## config.mk

```make
export PLATFORM = ihp-sg13g2
export DESIGN_NAME = digit_cursor
export DESIGN_NICKNAME = d
export VERILOG_FILES = /design/src/rtl/digit_cursor.sv
export SDC_FILE = /design/constraint.sdc
export NUM_CORES = 1
export LEC_CHECK = 0
export ABC_AREA = 1
export ABC_CLOCK_PERIOD_IN_PS = 2400
export BUFFER_PORTS_ARGS = -buffer_cell sg13g2_buf_2
export CAP_MARGIN = 20
export CORE_MARGIN = 20
export CORE_UTILIZATION = 45
export DETAILED_ROUTE_END_ITERATION = 8
export PLACE_DENSITY = 0.68
export SKIP_LAST_GASP = 1
export SLEW_MARGIN = 20
export SYNTH_ARGS = -nofsm -noshare
export SYNTH_HDL_FRONTEND = slang
export SYNTH_SLANG_ARGS = --single-unit
```

## constraint.sdc

```tcl
create_clock -name digit_cursor_clk -period 2.4 [get_ports digit_cursor_clk]
set_clock_uncertainty 0.1 [all_clocks]
set_input_delay 0.24 -clock digit_cursor_clk [delete_from_list [all_inputs] [get_ports digit_cursor_clk]]
set_output_delay 0.24 -clock digit_cursor_clk [all_outputs]
set_load 0.01 [all_outputs]
```

## src/rtl/digit_cursor.sv

```systemverilog
// Digit-select cursor for the time/alarm set screens: left/right stepping with wrap or
// saturate, hold auto-repeat, one-hot select and blinking mask for the 7-seg driver.
module digit_cursor #(
   parameter int NUM_DIGITS  = 8,
   parameter int WRAP        = 1,
   parameter int REPEAT_DLY  = 50,
   parameter int REPEAT_RATE = 10,
   parameter int BLINK_DIV   = 25,
   localparam int IW = (NUM_DIGITS > 2) ? $clog2(NUM_DIGITS) : 1
) (
   input  logic                  digit_cursor_clk,
   input  logic                  digit_cursor_rst,
   input  logic                  digit_cursor_en,
   input  logic                  digit_cursor_left,
   input  logic                  digit_cursor_right,
   input  logic                  digit_cursor_home,
   output logic [IW-1:0]         digit_cursor_idx,
   output logic [NUM_DIGITS-1:0] digit_cursor_sel,
   output logic [NUM_DIGITS-1:0] digit_cursor_blink,
   output logic                  digit_cursor_moved
);

   localparam int HW = $clog2(REPEAT_DLY + REPEAT_RATE + 1);
   localparam int BW = (BLINK_DIV > 1) ? $clog2(BLINK_DIV) : 1;

   logic [IW-1:0]         r_idx;
   logic [IW-1:0]         w_idx_nxt;
   logic                  r_moved;
   logic                  r_prev_l;
   logic                  r_prev_r;
   logic                  r_lock;
   logic                  r_hidden;
   logic                  w_hidden_nxt;
   logic [HW-1:0]         r_hold_cnt;
   logic [HW-1:0]         w_hold_nxt;
   logic [BW-1:0]         r_blink_cnt;
   logic [BW-1:0]         w_blink_nxt;
   logic                  w_held_l;
   logic                  w_held_r;
   logic                  w_edge;
   logic                  w_repeat;
   logic [NUM_DIGITS-1:0] w_one;
   logic [NUM_DIGITS-1:0] w_sel;

   function automatic logic [IW-1:0] step_idx(input logic [IW-1:0] idx, input logic go_left);
      logic [IW-1:0] res;
      if (go_left) begin
         if (idx == IW'(NUM_DIGITS - 1)) res = (WRAP != 0) ? IW'(0) : idx;
         else                            res = idx + IW'(1);
      end else begin
         if (idx == IW'(0)) res = (WRAP != 0) ? IW'(NUM_DIGITS - 1) : IW'(0);
         else               res = idx - IW'(1);
      end
      return res;
   endfunction

   // Both buttons high counts as neither held, so releasing one yields a fresh edge.
   assign w_held_l = digit_cursor_left & ~digit_cursor_right;
   assign w_held_r = digit_cursor_right & ~digit_cursor_left;
   assign w_edge   = ~r_lock & ((w_held_l & ~r_prev_l) | (w_held_r & ~r_prev_r));
   // Hold count is 0 when unarmed; it wraps from DLY+RATE back to DLY+1 so it never overflows.
   assign w_repeat = (REPEAT_DLY != 0) && (r_hold_cnt != HW'(0)) && (w_held_l | w_held_r) &&
                     ((r_hold_cnt == HW'(REPEAT_DLY)) || (r_hold_cnt == HW'(REPEAT_DLY + REPEAT_RATE)));

   // Cursor step, hold-repeat counter and blink phase next-state.
   always_comb begin
      w_idx_nxt    = r_idx;
      w_hold_nxt   = HW'(0);
      w_blink_nxt  = BW'(0);
      w_hidden_nxt = 1'b0;
      if (!digit_cursor_en) begin
         w_hold_nxt = HW'(0);
      end else if (digit_cursor_home) begin
         w_idx_nxt  = IW'(0);
         w_hold_nxt = HW'(0);
      end else if (w_edge) begin
         w_idx_nxt  = step_idx(r_idx, w_held_l);
         w_hold_nxt = HW'(1);
      end else if ((w_held_l | w_held_r) && (r_hold_cnt != HW'(0))) begin
         if (w_repeat) w_idx_nxt = step_idx(r_idx, w_held_l);
         else          w_idx_nxt = r_idx;
         if (r_hold_cnt == HW'(REPEAT_DLY + REPEAT_RATE)) w_hold_nxt = HW'(REPEAT_DLY + 1);
         else if (REPEAT_DLY == 0)                        w_hold_nxt = r_hold_cnt;
         else                                             w_hold_nxt = r_hold_cnt + HW'(1);
      end else begin
         w_hold_nxt = HW'(0);
      end

      if (!digit_cursor_en) begin
         w_blink_nxt  = BW'(0);
         w_hidden_nxt = 1'b0;
      end else if (w_idx_nxt != r_idx) begin
         w_blink_nxt  = BW'(0);
         w_hidden_nxt = 1'b0;
      end else if (r_blink_cnt == BW'(BLINK_DIV - 1)) begin
         w_blink_nxt  = BW'(0);
         w_hidden_nxt = ~r_hidden;
      end else begin
         w_blink_nxt  = r_blink_cnt + BW'(1);
         w_hidden_nxt = r_hidden;
      end
   end

   // State registers; a button held through reset stays locked out until released.
   always_ff @(posedge digit_cursor_clk) begin
      if (digit_cursor_rst) begin
         r_idx       <= IW'(0);
         r_moved     <= 1'b0;
         r_prev_l    <= 1'b0;
         r_prev_r    <= 1'b0;
         r_lock      <= digit_cursor_left | digit_cursor_right;
         r_hold_cnt  <= HW'(0);
         r_blink_cnt <= BW'(0);
         r_hidden    <= 1'b0;
      end else begin
         r_idx       <= w_idx_nxt;
         r_moved     <= (w_idx_nxt != r_idx);
         r_prev_l    <= w_held_l;
         r_prev_r    <= w_held_r;
         r_lock      <= r_lock & (digit_cursor_left | digit_cursor_right);
         r_hold_cnt  <= w_hold_nxt;
         r_blink_cnt <= w_blink_nxt;
         r_hidden    <= w_hidden_nxt;
      end
   end

   assign w_one = {{(NUM_DIGITS-1){1'b0}}, 1'b1};
   assign w_sel = (digit_cursor_en & ~digit_cursor_rst) ? (w_one << r_idx) : {NUM_DIGITS{1'b0}};

   assign digit_cursor_idx   = r_idx;
   assign digit_cursor_moved = r_moved;
   assign digit_cursor_sel   = w_sel;
   assign digit_cursor_blink = r_hidden ? {NUM_DIGITS{1'b0}} : w_sel;

endmodule

```

Yosys cells after proc, flatten, opt, wreduce, memory -nomap -nowiden
Cells that the tools add are included.
Widths: inputs -> output; s select.

word-level totals
  bits in registers = 19
  output and inout bits = 20
  word-level logic and storage cells = 63

operators by class
  add/sub/neg operators = 4
  eq/ne operators = 5
  shift-type cells = 1
  multiplexer cells = 14
  bitwise gates (word level) = 19
  reduce and logical (&&, ||, !) cells = 10

operators by type and width
  cell                 count
  $mux 3               8
  $mux 8               2
  $eq 6x6->1 const B   2
  $not 1->1            9
  $shl 1x3->8 const A  1
  $and 1x1->1          7
  $add 6x1->6 const B  1
  $mux 6               1
  $reduce_bool 6->1    1
  $reduce_or 3->1      2
  $reduce_or 6->1      1
  $add 5x1->5 const B  1
  $eq 5x5->1 const B   1
  $reduce_or 5->1      1
  $reduce_or 4->1      1
  $add 3x1->3 const B  1
  $eq 3x3->1 const B   1
  $logic_not 3->1      1
  $mux 1               3
  $ne 3x3->1           1
  $or 1x1->1           3
  $sub 3x1->3 const B  1
  $logic_and 1x1->1    2
  $logic_or 1x1->1     1

Depth between registers and ports, before layout
Gate-level depths: netlist of the first run.

  depth after elaboration = 12
  mapped depth = 11
  mapped depth without buffers = 11

Least setup slack after synthesis of the first run
Ideal clock, no wire load.

  path type = input -> output
  start point = in digit_cursor_en
  end point = out digit_cursor_blink[1]
  data arrival time = 842 ps
  data required time = 2060 ps
  path slack = 1218 ps
  cell stages on the path = 5
  buffers on the path = 0
  path through = inv_1 > nor2_1 > nand2_1 > nor3_1 > and2_1

between the ends
  cells in the longest elaborated chain, start to end = 3

ends and longest elaborated chain
  item                           line  text
  start, declared                13    input logic digit_cursor_en,
  $and 1x1->1                    128   assign w_sel = (digit_cursor_en & ~digit_cursor_rst) ? (w_one << r_idx) : {NUM_DIGITS{1'b0}};
  $mux 8                         128
  named net digit_cursor_sel[1]  18    output logic [NUM_DIGITS-1:0] digit_cursor_sel,
  $mux 8                         133   assign digit_cursor_blink = r_hidden ? {NUM_DIGITS{1'b0}} : w_sel;
  end, declared                  19    output logic [NUM_DIGITS-1:0] digit_cursor_blink,

The timed path passes the listed nets, and every way through them passes these cells.

Worst setup path after layout of the first run
  start point = in digit_cursor_en
  end point = out digit_cursor_blink[5]

between the ends
  cells in the longest elaborated chain, start to end = 3

ends and longest elaborated chain
  item         line
  $and 1x1->1  128
  $mux 8       128
  $mux 8       133

No other way between the ends.

==> impl_metrics.json, run 1 <==
{
  "arrival_ns": 1.05,
  "final_cell_mix": "buf_2, nor2_1",
  "critPathMaxStageDelay_ns": 0.18,
  "fin_nets": 201,
  "grt_pass1_wl_um": 6055,
  "design_area_sq_um": 2420,
  "drt_iter0_drc": 26,
  "numPortBuffers": 25,
  "dr.pass1.iters": 4,
  "crit_start": "digit_cursor_en",
  "antenna_found_initial": 0,
  "start_kind": "input port",
  "grt_remaining_overflow": 0,
  "place_area_sq_um": 2370,
  "cts_setup_buffers": 0,
  "yosysSeqAreaShare": 0.4643,
  "final_max_slew_viol_count": 0,
  "cts_resized": 0,
  "end_kind": "output port",
  "dpl.hpwl_um": 2945,
  "crit_required_ns": 2.06,
  "grt_setup_unrepaired": "false",
  "path_cells": "buf_2 > inv_1 > nor2_1 > nand2_1 > nor3_1 > and2_1 > buf_2",
  "die_h_um": 106.8,
  "cp_slowest_cell": "nand2_1",
  "rows": 16,
  "status": "completed",
  "power_density_nw_per_um2": 241.0,
  "yosysUniqueCellTypes": 20,
  "p_total_w": 0.0005834,
  "clk_path_buf_depth": 2,
  "hold_viol": 0,
  "tightest_slew_ns": 0.2482,
  "drtAntennaViolNets": 0,
  "drt-wirelength-per-cell_um": 18.30,
  "post-route-drc-count": 0,
  "final_common_cell": "buf_2",
  "synthCells": 144,
  "synth_seq_cells": 19,
  "maxCapViolations": 0,
  "synth.avg_cell_area_sq_um": 13.92,
  "yosys-top-cells-area": "dfrbpq_1, nor2_1, nor3_1",
  "crit_family": "simple AND/OR/NAND/NOR gates",
  "drt-vias-per-instance": 5.098,
  "drive_gt1_frac": 0.2526,
  "setup_violations": 0,
  "syn_to_final_growth_pct": 20.72,
  "fanout_violations": 0,
  "max_slew_margin": 0.9010,
  "worstPathMaxFanout": 6,
  "start_util": 0.5005,
  "ctsHoldBuffers": 0,
  "antennaDiodeCount": 0,
  "min_period_over_period": 0.5793,
  "ir_drop_mv": 6.076,
  "gp_congestion": 0.5482,
  "yosysTopAreaCell": "dfrbpq_1",
  "num_vias": 989,
  "cts_sinks": 19,
  "fin_tns_setup_ns": 0,
  "io_pins": 26,
  "die_w_um": 106.8,
  "hold_slack_ns": 0.1206,
  "synth_top_area_share": 0.4643,
  "critPathKind": "in2out",
  "track_usage": 0.04957,
  "netlist_area_sq_um": 2005,
  "nFillCells": 239,
  "cp_common_cell": "buf_2",
  "fmax_mhz": 719.3,
  "clk_pin_slew_ns": 0.06,
  "wl_um": 3551,
  "p_leak_nw": 104.4,
  "numCtsBuffers": 5,
  "crit_buf_inv": 3,
  "cts_tree": "built",
  "hold_class": "in2reg",
  "period_needed_ns": 1.390,
  "final_util": 0.6042,
  "die_area_sq_um": 11400,
  "fp.coreArea_sq_um": 4006,
  "worstSkewPairLatency_ns": 0.18,
  "hold_path_startpoint": "digit_cursor_rst",
  "nWellTaps": 0,
  "grt_max_degree": 7,
  "r2r_start": "r_hold_cnt[0]",
  "synth_warnings": 1,
  "ctsHtreeMaxLevel": 2,
  "first_global_vias": 1025,
  "clockRootBuffer": "buf_2"
}
## layout make-up
cell class | instances | area, sq um | share of cell area
clock buffers | 5 | 45.36 | 0.01874
clock inverters | 1 | 5.443 | 0.002249
inverters | 21 | 119.8 | 0.04948
multi-input cells | 103 | 947.1 | 0.3913
flip-flops and latches | 19 | 930.8 | 0.3846
tie cells | 19 | 137.9 | 0.05697
repair buffers | 26 | 234.1 | 0.09670
## worst reg2reg max path, delay by kind of cell (launching register included)
family           cells  stage delay (ns)
and+or+nand+nor     11             0.91
DFF                  1             0.22
## where the power goes
part           total [W]  internal, W  switching [W]
Clock           0.000109    0.0000427      0.0000664
Combinational  0.0000391    0.0000139      0.0000253
Sequential      0.000435     0.000433     0.00000248
Total           0.000583     0.000489      0.0000941
## sequential cells by signal, indices dropped and copies added, names as in the netlist
signal and count:
r_blink_cnt 5, r_prev_l 1, r_lock 1, r_prev_r 1, digit_cursor_idx 3, digit_cursor_moved 1, r_hold_cnt 6, r_hidden 1
## synth_stat cells
library cell  instances
nand2_2              10
inv_1                18
nor2b_2               2
inv_2                 3
xor2_1                2
xnor2_1               6
nor2_2                4
nand2_1              19
and4_1                1
a21oi_1               3
dfrbpq_1             19
nor3_1               17
tiehi                 1
nand3b_1              1
o21ai_1               5
nor2_1               22
nor2b_1               1
nand3_1               5
a22oi_1               1
and2_1                4
## metrics by stage
| stage | cells | worst slack (ns) |
|---|---|---|
| after global routing | 194 | 0.8913 |
| after CTS | 194 | 1.011 |
| after global placement | 188 | 0.9860 |
| after floorplan | 162 | 1.218 |
| after detailed placement | 188 | 0.9512 |
| final | 194 | 1.010 |
## logic make-up after synthesis
logic type	share of synthesized area
DFF	0.4643
and+or+nand+nor	0.3729
buffers and inverters	0.05973
other	0.003620
AOI/OAI and AO/OA	0.04161
xor gates and xnor gates	0.05792
## layer usage
layer	GRT usage	routed length (um)	vias up
Metal1	-	-	548
Metal2	0.1337	2004	419
Metal3	0.07244	1439	22
Metal4	0	107	0
Metal5	0	0	-
## final timing paths
path	to	cells after the start	slack [ns]
setup / recovery	digit_cursor_blink[5]	7	1.01
hold / removal	digit_cursor_moved	2	0.12
setup reg to reg	r_blink_cnt[4]	11	1.03
hold reg to reg	r_blink_cnt[0]	1	0.19
Power figures use the tool's default switching activity.
==> run 2, diff against run 1 <==
--- a/config.mk
+++ b/config.mk
@@ -6,13 +6,13 @@
 export NUM_CORES = 1
 export LEC_CHECK = 0
 export ABC_AREA = 1
-export ABC_CLOCK_PERIOD_IN_PS = 2400
+export ABC_CLOCK_PERIOD_IN_PS = 1110
 export BUFFER_PORTS_ARGS = -buffer_cell sg13g2_buf_2
 export CAP_MARGIN = 20
 export CORE_MARGIN = 20
 export CORE_UTILIZATION = 45
 export DETAILED_ROUTE_END_ITERATION = 8
-export PLACE_DENSITY = 0.68
+export PLACE_DENSITY = 0.71
 export SKIP_LAST_GASP = 1
 export SLEW_MARGIN = 20
 export SYNTH_ARGS = -nofsm -noshare
==> constraint.sdc (replaced) <==
create_clock -name digit_cursor_clk -period 1.11 [get_ports digit_cursor_clk]
set_clock_uncertainty 0.1 [all_clocks]
set_input_delay 0.111 -clock digit_cursor_clk [delete_from_list [all_inputs] [get_ports digit_cursor_clk]]
set_output_delay 0.111 -clock digit_cursor_clk [all_outputs]
set_load 0.01 [all_outputs]
==> run 2 against run 1 <==
Against the previous run: the run now ends with setup timing unresolved; non-clock buffer count up 39; power grew 120%; die area unchanged; clock power up 120%; via count increased by 16%; combinational power increased to 3.0 times the previous value; cell area up 21%; sequential power is 120% higher; clock-buffer cell count did not move; worst hold slack lost 0.056 ns; cell count rose by 20%; critical path type is now reg2reg; largest cell class unchanged.
==> impl_metrics.json, run 2 (synthesis gave the netlist of run 1 again) <==
{
  "drt-wirelength-per-cell_um": 19.02,
  "antennaDiodeCount": 0,
  "num_vias": 1151,
  "maxCapViolations": 0,
  "crit_start": "r_hold_cnt[0]",
  "nWellTaps": 0,
  "gp_congestion": 0.4680,
  "status": "finished, violations left",
  "fmax_mhz": 823.8,
  "first_global_vias": 1060,
  "clk_path_buf_depth": 2,
  "start_kind": "flop",
  "rows": 16,
  "r2r_start": "r_hold_cnt[0]",
  "numCtsBuffers": 5,
  "rr_worst_depth": 10,
  "min_period_over_period": 1.094,
  "dp_cells": 215,
  "dr.pass1.iters": 4,
  "final_common_cell": "buf_2",
  "drt-vias-per-instance": 4.940,
  "nFillCells": 193,
  "worstSkewPairLatency_ns": 0.19,
  "fin_nets": 240,
  "worstPathMaxFanout": 3,
  "grt_max_degree": 8,
  "grt_pass1_wl_um": 6357,
  "design_area_sq_um": 2921,
  "crit_required_ns": 1.07,
  "period_needed_ns": 1.214,
  "cts_tree": "built",
  "final_max_slew_viol_count": 0,
  "wl_um": 4431,
  "whs_path_depth": 4,
  "place_ws_ns": -0.1048,
  "syn_to_final_growth_pct": 45.70,
  "die_h_um": 106.8,
  "place_area_sq_um": 2575,
  "min_to": "r_lock",
  "hold_path_startpoint": "digit_cursor_left",
  "die_w_um": 106.8,
  "io_pins": 26,
  "clockRootBuffer": "buf_2",
  "critPathKind": "reg2reg",
  "final_util": 0.7292,
  "numPortBuffers": 25,
  "ir_drop_mv": 7.910,
  "violations": "setup timing",
  "ctsHtreeMaxLevel": 2,
  "fanout_violations": 0,
  "setup_violations": 19,
  "end_kind": "flop",
  "p_total_w": 0.001296,
  "largest_reg_flops": 6,
  "start_util": 0.5005,
  "dpl.hpwl_um": 3188,
  "drt_iter0_drc": 78,
  "final_cell_mix": "buf_2, buf_1, nor2_1, tiehi",
  "setup_ws_ns": -0.1039,
  "r2r_end": "digit_cursor_idx[2]",
  "arrival_ns": 1.17,
  "grt_setup_unrepaired": "true",
  "drtAntennaViolNets": 0,
  "hold_viol": 0,
  "clk_pin_slew_ns": 0.06,
  "track_usage": 0.05267,
  "antenna_found_initial": 0,
  "p_leak_nw": 84.89,
  "max_slew_margin": 0.9332,
  "grt_remaining_overflow": 0,
  "tightest_slew_ns": 0.1675,
  "post-route-drc-count": 0,
  "fp.coreArea_sq_um": 4006,
  "drive_gt1_frac": 0.3691,
  "cts_sinks": 19,
  "fin_cells": 233,
  "die_area_sq_um": 11400,
  "power_density_nw_per_um2": 443.6,
  "largest-register": "r_hold_cnt",
  "hold_class": "in2reg",
  "r2r_slack_ns": -0.10
}
-- run 2: changes by cell type in the layout (fill, tap and decap cells not counted), moves of 3 or more --
cell      delta
buf_2        +4
nor3_2      +11
nand2_1      -3
dfrbpq_2     +7
nor3_1      -11
buf_8        +4
nor2_2       +3
buf_1       +29
dfrbpq_1     -7
inv_1        -3
nand2_2      +3
nor2_1       -3
-- run 2: metal layers --
layer   vias up  track usage  part of all wire  wire, um
Metal5        -            0                 0         0
Metal4        0            0             0.033       147
Metal3       41      0.06916              0.32      1432
Metal2      483       0.1524              0.64      2851
Metal1      627            -                 -         -
-- run 2: final cells by class --
type	instances	area [sq um]	share of cell area
multi-input combinational	103	1054	0.3609
sequential	19	943.5	0.3230
timing repair buffer	65	606.0	0.2075
tie	19	137.9	0.04721
inverter	21	128.8	0.04410
clock buffer	5	45.36	0.01553
clock inverter	1	5.443	0.001863
-- run 2: per-stage QoR --
stage,hold WS (ns),setup TNS (ns)
2_1_floorplan,0.06372,-0.1187
4_1_cts,0.05073,-0.5257
6_report,0.06424,-1.058
5_1_grt,0.06506,-3.135
3_3_place_gp,0.1633,-0.2687
3_5_place_dp,0.1714,-0.5396
-- run 2: repair_timing --
action	4_1_cts	5_1_grt
pin swaps	6	14
hold buffers	1	0
setup endpoints to repair	17	27
endpoints found under the hold margin	3	0
gates resized for setup	17	23
setup buffers	5	10
-- run 2: worst max-delay path, stage by stage, from the launching register on --
cell      delay (ns)
dfrbpq_2        0.21
buf_8           0.08
nor2_2          0.05
nand3_1         0.11
nand2_2         0.05
nand2_2         0.05
nand2_2         0.05
buf_1           0.08
nand3_1         0.10
xnor2_1         0.12
nor2_1          0.08
-- run 2: where the power goes --
group          internal [W]  switching, W  total (W)
combinational     0.0000496     0.0000684   0.000118
clock             0.0000922      0.000143   0.000235
sequential         0.000937    0.00000545   0.000943
total               0.00108      0.000217    0.00130
-- run 2: how the worst max path moves through the flow --
stage | cells after the start | slack (ns) | to
after floorplan | 11 | -0.02 | r_blink_cnt[0]
after global placement | 12 | -0.05 | r_blink_cnt[4]
after detailed placement | 12 | -0.10 | r_blink_cnt[2]
after CTS | 12 | -0.07 | r_blink_cnt[4]
after global routing | 11 | -0.21 | r_blink_cnt[2]
final | 10 | -0.10 | digit_cursor_idx[2]
==> run 3, diff against run 2 <==
--- a/config.mk
+++ b/config.mk
@@ -12,6 +12,7 @@
 export CORE_MARGIN = 20
 export CORE_UTILIZATION = 45
 export DETAILED_ROUTE_END_ITERATION = 8
+export GPL_TIMING_DRIVEN = 0
 export PLACE_DENSITY = 0.71
 export SKIP_LAST_GASP = 1
 export SLEW_MARGIN = 20
==> run 3 against run 2 <==
Against the previous run: critical path type unchanged; combinational power decreased by 5%; cell count is 5.6% lower; critical path depth is 2 higher; the run still ends with setup timing unresolved; wire length shrank 4.2%; register-to-register slack got worse by 0.02 ns; clock power rose by 13%; sequential share of layout area grew 1.7 points; sequential cell count unchanged; via count down 4.8%; worst setup slack got worse by 0.018 ns; largest power group unchanged; critical endpoint is now r_blink_cnt[0].
==> impl_metrics.json, run 3 (synthesis gave the netlist of run 1 again) <==
{
  "status": "finished, violations left",
  "violations": "setup timing",
  "min_period_over_period": 1.110,
  "die_w_um": 106.8,
  "grt_remaining_overflow": 0,
  "place_area_sq_um": 2375,
  "antenna_found_initial": 0,
  "comb_power_share": 0.085,
  "tightest_slew_ns": 0.1507,
  "drtAntennaViolNets": 0,
  "die_area_sq_um": 11400,
  "hold_slack_ns": 0.02281,
  "internal-power_w": 0.001094,
  "whs_path_depth": 3,
  "syn_to_final_growth_pct": 39.00,
  "largest-register": "r_hold_cnt",
  "r2r_slack_ns": -0.12,
  "track_usage": 0.05201,
  "grt_setup_unrepaired": "true",
  "drt-wirelength-per-cell_um": 19.30,
  "final_cell_mix": "buf_2, buf_1, tiehi, nor2_1, inv_1",
  "seq_power_share": 0.714,
  "ctsHtreeMaxLevel": 2,
  "start_util": 0.5005,
  "fmax_mhz": 811.7,
  "worstPathMaxFanout": 6,
  "fanout_violations": 0,
  "dpl.hpwl_um": 3026,
  "p_leak_nw": 91.03,
  "multiInputGateArea_sq_um": 1051,
  "fin_nets": 225,
  "start_kind": "flop",
  "critPathKind": "reg2reg",
  "final_common_cell": "buf_2",
  "setup_ws_ns": -0.1219,
  "power.switching_w": 0.0002264,
  "design_area_sq_um": 2787,
  "clk_path_buf_depth": 2,
  "cts_sinks": 19,
  "fin_tns_setup_ns": -0.8255,
  "numCtsBuffers": 5,
  "gp_congestion": 0.4677,
  "die_h_um": 106.8,
  "drt_iter0_drc": 42,
  "crit_required_ns": 1.08,
  "nFillCells": 203,
  "post-route-drc-count": 0,
  "p_total_w": 0.001321,
  "grt_max_degree": 9,
  "max_slew_margin": 0.9399,
  "top_layer_used": "Metal4",
  "metal2_length_um": 2648,
  "clk_pin_slew_ns": 0.06,
  "route.metal3.wl_um": 1417,
  "pwr-share-clk": 0.201,
  "drive_gt1_frac": 0.3773,
  "wl_um": 4247,
  "rr_worst_depth": 12,
  "first_global_vias": 1042,
  "dr.pass1.iters": 4,
  "rows": 16,
  "arrival_ns": 1.20,
  "io_pins": 26,
  "nWellTaps": 0,
  "ir_drop_mv": 4.838,
  "drt-vias-per-instance": 4.982,
  "setup_violations": 9,
  "final_max_slew_viol_count": 0,
  "regArea_sq_um": 947.1,
  "antennaDiodeCount": 0,
  "maxCapViolations": 0,
  "p_sw_frac": 0.1715,
  "end_kind": "flop",
  "grt_pass1_wl_um": 6336,
  "dr_wl_metal4_um": 181,
  "clockRootBuffer": "buf_2",
  "cts_tree": "built",
  "worstSkewPairLatency_ns": 0.19,
  "num_vias": 1096,
  "hold_viol": 0,
  "numPortBuffers": 25,
  "power_density_nw_per_um2": 473.9,
  "fp.coreArea_sq_um": 4006,
  "period_needed_ns": 1.232,
  "largest_reg_flops": 6,
  "hold_class": "in2reg"
}
## run 3: final timing paths
check / endpoint / from
setup / recovery: r_blink_cnt[0] / r_hold_cnt[4]
hold / removal: r_prev_r / digit_cursor_right
setup reg to reg: r_blink_cnt[0] / r_hold_cnt[4]
hold reg to reg: r_blink_cnt[0] / r_blink_cnt[0]
## run 3: stage by stage
| stage | utilization | setup WS [ns] | cells |
|---|---|---|---|
| after floorplan | - | -0.02374 | 162 |
| after global routing | 0.6957 | -0.1920 | 220 |
| after CTS | 0.6558 | -0.1024 | 207 |
| after global placement | 0.5910 | -0.1857 | 187 |
| after detailed placement | 0.5928 | -0.3490 | 188 |
| final | 0.6957 | -0.1219 | 220 |
## run 3: power by group through the flow
| stage | sequential [W] | clock (W) | combinational (W) |
|---|---|---|---|
| 2_1_floorplan | 0.000956 | 0 | 0.0000539 |
| 3_3_place_gp | 0.000957 | 0 | 0.0000810 |
| 3_5_place_dp | 0.000956 | 0 | 0.0000846 |
| 4_1_cts | 0.000941 | 0.000276 | 0.0000985 |
| 5_1_grt | 0.000941 | 0.000303 | 0.000122 |
| 6_report | 0.000943 | 0.000266 | 0.000112 |
## run 3: final cells by class
type,instances,share of cell area
Clock buffer,7,0.02148
Inverter,21,0.04622
Sequential cell,19,0.3398
Timing Repair Buffer,50,0.1641
Tie cell,19,0.04948
Multi-Input combinational cell,103,0.3770
Clock inverter,1,0.001953
## run 3: routing by layer
layer,up-vias,track usage
Metal1,596,-
Metal4,0,0
Metal3,34,0.06785
Metal2,466,0.1511
Metal5,-,0
## run 3: what timing repair did
action | CTS | global route
hold buffers | 1 | 0
hold endpoints to repair | 3 | 0
setup buffers | 10 | 13
pin swaps | 5 | 10
endpoints found under the setup margin | 22 | 25
resized for setup | 22 | 14
## run 3: critical path, cell delays in order, from the launching register on
cell and delay [ns]:
dfrbpq_2 0.21, nor2_1 0.08, nand2_2 0.07, nor2b_2 0.06, nor2b_2 0.04, nand2_2 0.04
nand2_2 0.07, nand2_2 0.05, nor2_2 0.03, nor2_2 0.07, nand3_1 0.10, buf_4 0.11
nor3_1 0.07
